## src/rtl/mips_pkg.sv

```systemverilog
// Shared MIPS front-end types and constants used by the fetch queue and its FIFO.
`default_nettype none

package mips_pkg;

  localparam int INSTR_W = 32;
  localparam int ADDR_W  = 32;

  localparam logic [INSTR_W-1:0] NOP_INSTR    = 32'h0000_0000;
  localparam logic [ADDR_W-1:0]  DEF_RESET_PC = 32'h0000_0000;

  typedef struct packed {
    logic [ADDR_W-1:0]  pcplus4;
    logic [INSTR_W-1:0] instr;
  } fq_entry_t;

endpackage

`default_nettype wire

```

## src/rtl/fetch_queue_if.sv

```systemverilog
// Fetch queue bus: IF-stage control, instruction memory port and IF/ID head outputs.
`default_nettype none

interface fetch_queue_if
  import mips_pkg::*;
#(
  parameter int DEPTH = 4
);
  localparam int CW = $clog2(DEPTH) + 1;

  logic               stall;
  logic               redirect;
  logic [ADDR_W-1:0]  redirect_pc;
  logic [ADDR_W-1:0]  imem_addr;
  logic [INSTR_W-1:0] imem_rd;
  logic [INSTR_W-1:0] instr_out;
  logic [ADDR_W-1:0]  pcplus4_out;
  logic               valid_out;
  logic [CW-1:0]      count;

  // Queue side
  modport master (
    input  stall, redirect, redirect_pc, imem_rd,
    output imem_addr, instr_out, pcplus4_out, valid_out, count
  );

  // Pipeline / memory side
  modport slave (
    output stall, redirect, redirect_pc, imem_rd,
    input  imem_addr, instr_out, pcplus4_out, valid_out, count
  );

endinterface

`default_nettype wire

```

## src/rtl/fetch_queue_fifo.sv

```systemverilog
// fetch_fifo: circular entry storage with read/write pointers and occupancy count.
`default_nettype none

module fetch_fifo
  import mips_pkg::*;
#(
  parameter int DEPTH = 4
) (
  input  wire logic                     clk_i,
  input  wire logic                     rst_i,
  input  wire logic                     flush_i,
  input  wire logic                     push_i,
  input  wire logic                     pop_i,
  input  wire fq_entry_t                wdata_i,
  output fq_entry_t                     head_o,
  output logic [$clog2(DEPTH):0]        count_o
);

  localparam int PW = $clog2(DEPTH);

  fq_entry_t         mem_q [DEPTH];
  logic [PW-1:0]     rd_ptr_q, rd_ptr_d;
  logic [PW-1:0]     wr_ptr_q, wr_ptr_d;
  logic [PW:0]       count_q,  count_d;

  always_comb begin
    rd_ptr_d = rd_ptr_q;
    wr_ptr_d = wr_ptr_q;
    count_d  = count_q;
    if (flush_i) begin
      rd_ptr_d = '0;
      wr_ptr_d = '0;
      count_d  = '0;
    end else begin
      // Power-of-two depth: pointer overflow is the modulo wrap
      if (push_i) wr_ptr_d = wr_ptr_q + 1'b1;
      if (pop_i)  rd_ptr_d = rd_ptr_q + 1'b1;
      if (push_i && !pop_i)      count_d = count_q + 1'b1;
      else if (!push_i && pop_i) count_d = count_q - 1'b1;
    end
  end

  always_ff @(posedge clk_i) begin
    if (rst_i) begin
      rd_ptr_q <= '0;
      wr_ptr_q <= '0;
      count_q  <= '0;
    end else begin
      rd_ptr_q <= rd_ptr_d;
      wr_ptr_q <= wr_ptr_d;
      count_q  <= count_d;
    end
  end

  always_ff @(posedge clk_i) begin
    if (!rst_i && !flush_i && push_i) mem_q[wr_ptr_q] <= wdata_i;
  end

  assign head_o  = mem_q[rd_ptr_q];
  assign count_o = count_q;

endmodule

`default_nettype wire

```

## src/rtl/fetch_queue.sv

```systemverilog
// fetch_queue: IF-stage prefetch queue with redirect flush.
// Optional macro FETCH_QUEUE_BYPASS_EN presents imem data directly when the queue is empty.
`default_nettype none

module fetch_queue
  import mips_pkg::*;
#(
  parameter int                DEPTH    = 4,
  parameter logic [ADDR_W-1:0] RESET_PC = DEF_RESET_PC
) (
  input  wire logic       clk_i,
  input  wire logic       rst_i,
  fetch_queue_if.master   bus
);

  localparam int CW = $clog2(DEPTH) + 1;

  logic [ADDR_W-1:0] fetch_pc_q, fetch_pc_d;
  logic [ADDR_W-1:0] pc_plus4;
  logic [CW-1:0]     count;
  logic              stored_valid;
  logic              full;
  logic              push;
  logic              pop;
  logic              bypass_take;
  fq_entry_t         head;
  fq_entry_t         wdata;

  assign pc_plus4     = fetch_pc_q + 32'd4;
  assign stored_valid = (count != '0);
  assign full         = (count == CW'(DEPTH));
  assign pop          = stored_valid && !bus.stall && !bus.redirect;

`ifdef FETCH_QUEUE_BYPASS_EN
  // Empty queue: the bypassed instruction is consumed straight from memory
  assign bypass_take = !stored_valid && !bus.redirect && !bus.stall;
`else
  assign bypass_take = 1'b0;
`endif

  assign push  = !bus.redirect && (!full || pop) && !bypass_take;
  assign wdata = '{pcplus4: pc_plus4, instr: bus.imem_rd};

  always_comb begin
    fetch_pc_d = fetch_pc_q;
    if (bus.redirect)              fetch_pc_d = bus.redirect_pc;
    else if (push || bypass_take)  fetch_pc_d = pc_plus4;
  end

  always_ff @(posedge clk_i) begin
    if (rst_i) fetch_pc_q <= RESET_PC;
    else       fetch_pc_q <= fetch_pc_d;
  end

  fetch_fifo #(
    .DEPTH (DEPTH)
  ) u_fifo (
    .clk_i   (clk_i),
    .rst_i   (rst_i),
    .flush_i (bus.redirect),
    .push_i  (push),
    .pop_i   (pop),
    .wdata_i (wdata),
    .head_o  (head),
    .count_o (count)
  );

  always_comb begin
    bus.valid_out   = stored_valid;
    bus.instr_out   = stored_valid ? head.instr   : NOP_INSTR;
    bus.pcplus4_out = stored_valid ? head.pcplus4 : '0;
`ifdef FETCH_QUEUE_BYPASS_EN
    if (!stored_valid && !bus.redirect) begin
      bus.valid_out   = 1'b1;
      bus.instr_out   = bus.imem_rd;
      bus.pcplus4_out = pc_plus4;
    end
`endif
  end

  assign bus.imem_addr = fetch_pc_q;
  assign bus.count     = count;

endmodule

`default_nettype wire

```

## src/flat_wrapper.sv

```systemverilog
// flat-port wrapper written by rule: the top's interface ports become plain ports
module fetch_queue_flat import mips_pkg::*;
#(
  parameter int                DEPTH    = 4,
  parameter logic [ADDR_W-1:0] RESET_PC = DEF_RESET_PC
)
  (clk_i, rst_i, bus_stall, bus_redirect, bus_redirect_pc, bus_imem_rd, bus_imem_addr, bus_instr_out, bus_pcplus4_out, bus_valid_out, bus_count);
  fetch_queue_if #(.DEPTH(DEPTH)) bus_i ();
  input  wire logic clk_i;
  input  wire logic rst_i;
  input wire logic [$bits(bus_i.stall)-1:0] bus_stall;
  input wire logic [$bits(bus_i.redirect)-1:0] bus_redirect;
  input wire logic [$bits(bus_i.redirect_pc)-1:0] bus_redirect_pc;
  input wire logic [$bits(bus_i.imem_rd)-1:0] bus_imem_rd;
  output wire logic [$bits(bus_i.imem_addr)-1:0] bus_imem_addr;
  output wire logic [$bits(bus_i.instr_out)-1:0] bus_instr_out;
  output wire logic [$bits(bus_i.pcplus4_out)-1:0] bus_pcplus4_out;
  output wire logic [$bits(bus_i.valid_out)-1:0] bus_valid_out;
  output wire logic [$bits(bus_i.count)-1:0] bus_count;
  assign bus_i.stall = bus_stall;
  assign bus_i.redirect = bus_redirect;
  assign bus_i.redirect_pc = bus_redirect_pc;
  assign bus_i.imem_rd = bus_imem_rd;
  assign bus_imem_addr = bus_i.imem_addr;
  assign bus_instr_out = bus_i.instr_out;
  assign bus_pcplus4_out = bus_i.pcplus4_out;
  assign bus_valid_out = bus_i.valid_out;
  assign bus_count = bus_i.count;
  fetch_queue #(.DEPTH(DEPTH), .RESET_PC(RESET_PC)) u_core (.clk_i(clk_i), .rst_i(rst_i), .bus(bus_i));
endmodule
```

## config.mk

```make
export PLATFORM = asap7
export DESIGN_NAME = fetch_queue_flat
export DESIGN_NICKNAME = d
export VERILOG_FILES = /design/src/rtl/mips_pkg.sv /design/src/rtl/fetch_queue_if.sv /design/src/rtl/fetch_queue_fifo.sv /design/src/rtl/fetch_queue.sv /design/src/flat_wrapper.sv
export SDC_FILE = /design/constraint.sdc
export NUM_CORES = 1
export LEC_CHECK = 0
export BUFFER_PORTS_ARGS = -buffer_cell BUFx2_ASAP7_75t_R
export CORE_MARGIN = 2
export CORE_UTILIZATION = 30
export CORNER = TC
export CTS_BUF_LIST = BUFx16f_ASAP7_75t_R
export DETAILED_ROUTE_END_ITERATION = 10
export PLACE_DENSITY_LB_ADDON = 0.08
export SETUP_SLACK_MARGIN = 15.0
export SLEW_MARGIN = 20
export SYNTH_ARGS = -nofsm -noshare
export SYNTH_HDL_FRONTEND = slang
export SYNTH_SLANG_ARGS = --single-unit
export TNS_END_PERCENT = 5
```

## constraint.sdc

```tcl
# times in ps, capacitances in fF
create_clock -name clk_i -period 670 [get_ports clk_i]
set_clock_uncertainty 20 [all_clocks]
set_input_delay 134 -clock clk_i [delete_from_list [all_inputs] [get_ports clk_i]]
set_output_delay 134 -clock clk_i [all_outputs]
set_load 5 [all_outputs]
```

==> flow_metrics.tcl <==
set metrics [dict create \
    synthTopCellsByArea "DFFHQNx1, NAND2x1, AO21x1, OA211x2, OA21x2" \
    peakVddDrop_uv 2790 \
    grt.total_usage_pct 6.63 \
    grt_pass1_vias 12500 \
    dr.pass1.iters 4 \
    drtIter0Drc 344 \
    port_buffers 167 \
    drv_slew 0 \
    synth_fa_ha_area_share_pct 0 \
    power_switching_share_pct 27.2 \
    dp.cells 1950 \
    drc 0 \
    dr_wl_m4_um 459 \
    rsz0062_at_grt "false" \
    wl_per_cell_um 2.61 \
    tritoncts "done" \
    drive_above_1_share_pct 38.3 \
    io_pins 168 \
    postSynthAreaPerCell_um2 0.125 \
    drt-total-wl_um 5170 \
    yosysTopAreaCell "DFFHQNx1" \
    comb_power_share_pct 20.7 \
    ys_seq_elements 297 \
    status "complete, no violations" \
    pwr-share-seq_pct 50.7 \
    power.switching_uw 381 \
    hold_class "flip-flop to flip-flop" \
    worstSkewPairLatency_ps 74 \
    ys_types 30 \
    viasPerCell 7.08 \
    syn_inst 1639 \
    drv_cap 0 \
    synth_comb_area_leader "compound AO/OA/AOI/OAI gates" \
    crit_type "flip-flop to output port" \
    clock_power_share_pct 28.5 \
    fill_cells 3338 \
    postCtsSetupRepairBufs 0 \
    wirelength_m2_um 2400 \
    chipWidth_um 30.2 \
    grt_max_degree 70 \
    cts_root_buffer "BUFx16f" \
    critPathLaunchType "flip-flop" \
    syn_to_final_growth_pct 9.75 \
    synth_top_area_share_pct 42.2 \
    ctsResizeCount 0 \
    dieArea_um2 910 \
    initial_core_util_pct 30.4 \
    ant_nets 0 \
    synth_xor_xnor_area_share_pct 1.42 \
    cts-htree-levels 1 \
    intPower_mw 1.02 \
    setup_viol 0 \
    synth_flop_cell "DFFHQNx1" \
    synth_nets 1707 \
    hpwl_um 3330 \
    die_h_um 30.2 \
    rows 96 \
    synth_compound_area_share_pct 27.2 \
    yosysWarnings 1 \
    synth_commonest_cells "DFFHQNx1, NAND2x1, AO21x1, INVx1, OA21x2" \
    cp_max_fo 53 \
    core_um2 676 \
    clockBufferDepth 3 \
    dr_wl_m3_um 2200 \
    overflow 0 \
    arrival_ps 409 \
    cts_hold_buf 0 \
    finalNonFillerCells 1982 \
    vias 14000 \
    finalCritPeriodShare_pct 84.0 \
    grt_pass1_wl_um 7590 \
    n_antenna_cell 0 \
    yosysSeqAreaShare_pct 42.2 \
    synth_area_um2 205 \
    ys_async_sr_fraction_pct 0 \
    max_stage_delay_ps 144 \
    cp.required_ps 516 \
    fin_crit_ps 563 \
    fin_tns_setup_ps 0 \
    finalWeightedCongestion 0.530 \
    finalHoldViolations 0 \
    fmax_ghz 1.78 \
    yosys.area_share.simple_pct 20.9 \
    top_layer "M5" \
    tightest_slew_ps 254 \
    fin_nets 1798 \
    crit_chain "BUFx3, NAND2x1, OA211x2, OA21x2, BUFx2" \
    cts_sinks 297 \
    relSlewSlack_pct 20.6 \
    p_leak_nw 207 \
    end_kind "output port" \
    cts_buffers 19 \
    cts.clk_slew.worst_paths_ps 15 \
    power_density_nw_per_um2 6220 \
    slowest_stage "DFFHQNx3" \
    synth.most_common_cell "DFFHQNx1" \
]
per-layer routing:
metal	vias up	GRT usage (%)
M2	7732	16.9
M5	0	0.985
M6	0	0
M4	88	2.47
M7	-	0
M1	5629	-
M3	584	12.1
power by group through the flow:
stage                     clock network, mW  registers [mW]  logic, mW
final                                 0.400           0.712      0.291
after floorplan                           0           0.724      0.250
after detailed placement                  0           0.729      0.292
after CTS                             0.409           0.713      0.294
after global routing                  0.425           0.715      0.308
after global placement                    0           0.730      0.291
worst max-delay path: cells and delay by family, from the launching register on:
family	cells	cell delay, ps
DFF	1	144
and+or+nand+nor	1	15
AOI/OAI and AO/OA	2	65
buffers and inverters	2	102
logic make-up after synthesis:
group,count (synthesis)
compound gates,537
simple gates,487
buf+inv,300
flops,297
xor+xnor,18
final cells by class:
cell class / count / area (um2) / share of cell area, %
tap: 241 / 7.03 / 3.12
clock inverter: 13 / 1.06 / 0.472
sequential: 297 / 86.6 / 38.4
inverter: 174 / 7.64 / 3.39
multi-input combinational: 1042 / 102 / 45.1
timing repair buffer: 196 / 15.2 / 6.76
clock buffer: 19 / 6.09 / 2.70
path summary, 6_finish.rpt:
kind	start	to	slack, ps	depth (start not counted)
min	u_core.u_fifo.mem_q[0][35]	u_core.u_fifo.mem_q[0][35]	36	1
max reg2reg	u_core.bus.imem_addr[2]	u_core.u_fifo.mem_q[1][63]	217	5
max	flip-flop	bus_instr_out[7]	107	5
min reg2reg	u_core.u_fifo.mem_q[0][35]	u_core.u_fifo.mem_q[0][35]	36	1
cells in the final DEF (no fill, tap or decap), types with 20 or more instances in the layout:
| master | n |
|---|---|
| DFFHQNx1 | 295 |
| NAND2x1 | 206 |
| AO21x1 | 195 |
| INVx1 | 176 |
| BUFx2 | 167 |
| OA21x2 | 138 |
| OA211x2 | 137 |
| AND2x2 | 134 |
| NOR2x1 | 79 |
| OR3x1 | 27 |
| AO22x1 | 20 |
| BUFx3 | 20 |
flip-flops by register name, summed over array words and instances, names as in the netlist, named ones only:
| register | cells |
|---|---|
| u_core.bus.imem_addr | 32 |
| u_core.u_fifo.wr_ptr_q | 2 |
| u_core.u_fifo.count_o | 3 |
| u_core.u_fifo.mem_q | 256 |
| u_core.u_fifo.rd_ptr_q | 2 |
per-stage QoR:
step	utilization [%]	setup WS, ps	instance area [um2]	power [mW]	hold WS [ps]
6_report	33.4	107	225	1.40	35.7
5_1_grt	33.4	84.4	225	1.45	37.4
4_1_cts	33.4	96.2	225	1.42	35.3
3_5_place_dp	32.3	167	218	1.02	35.3
3_3_place_gp	32.3	171	218	1.02	35.3
2_1_floorplan	-	268	205	0.974	33.5
Note: power is estimated with default switching activity, not from simulation.
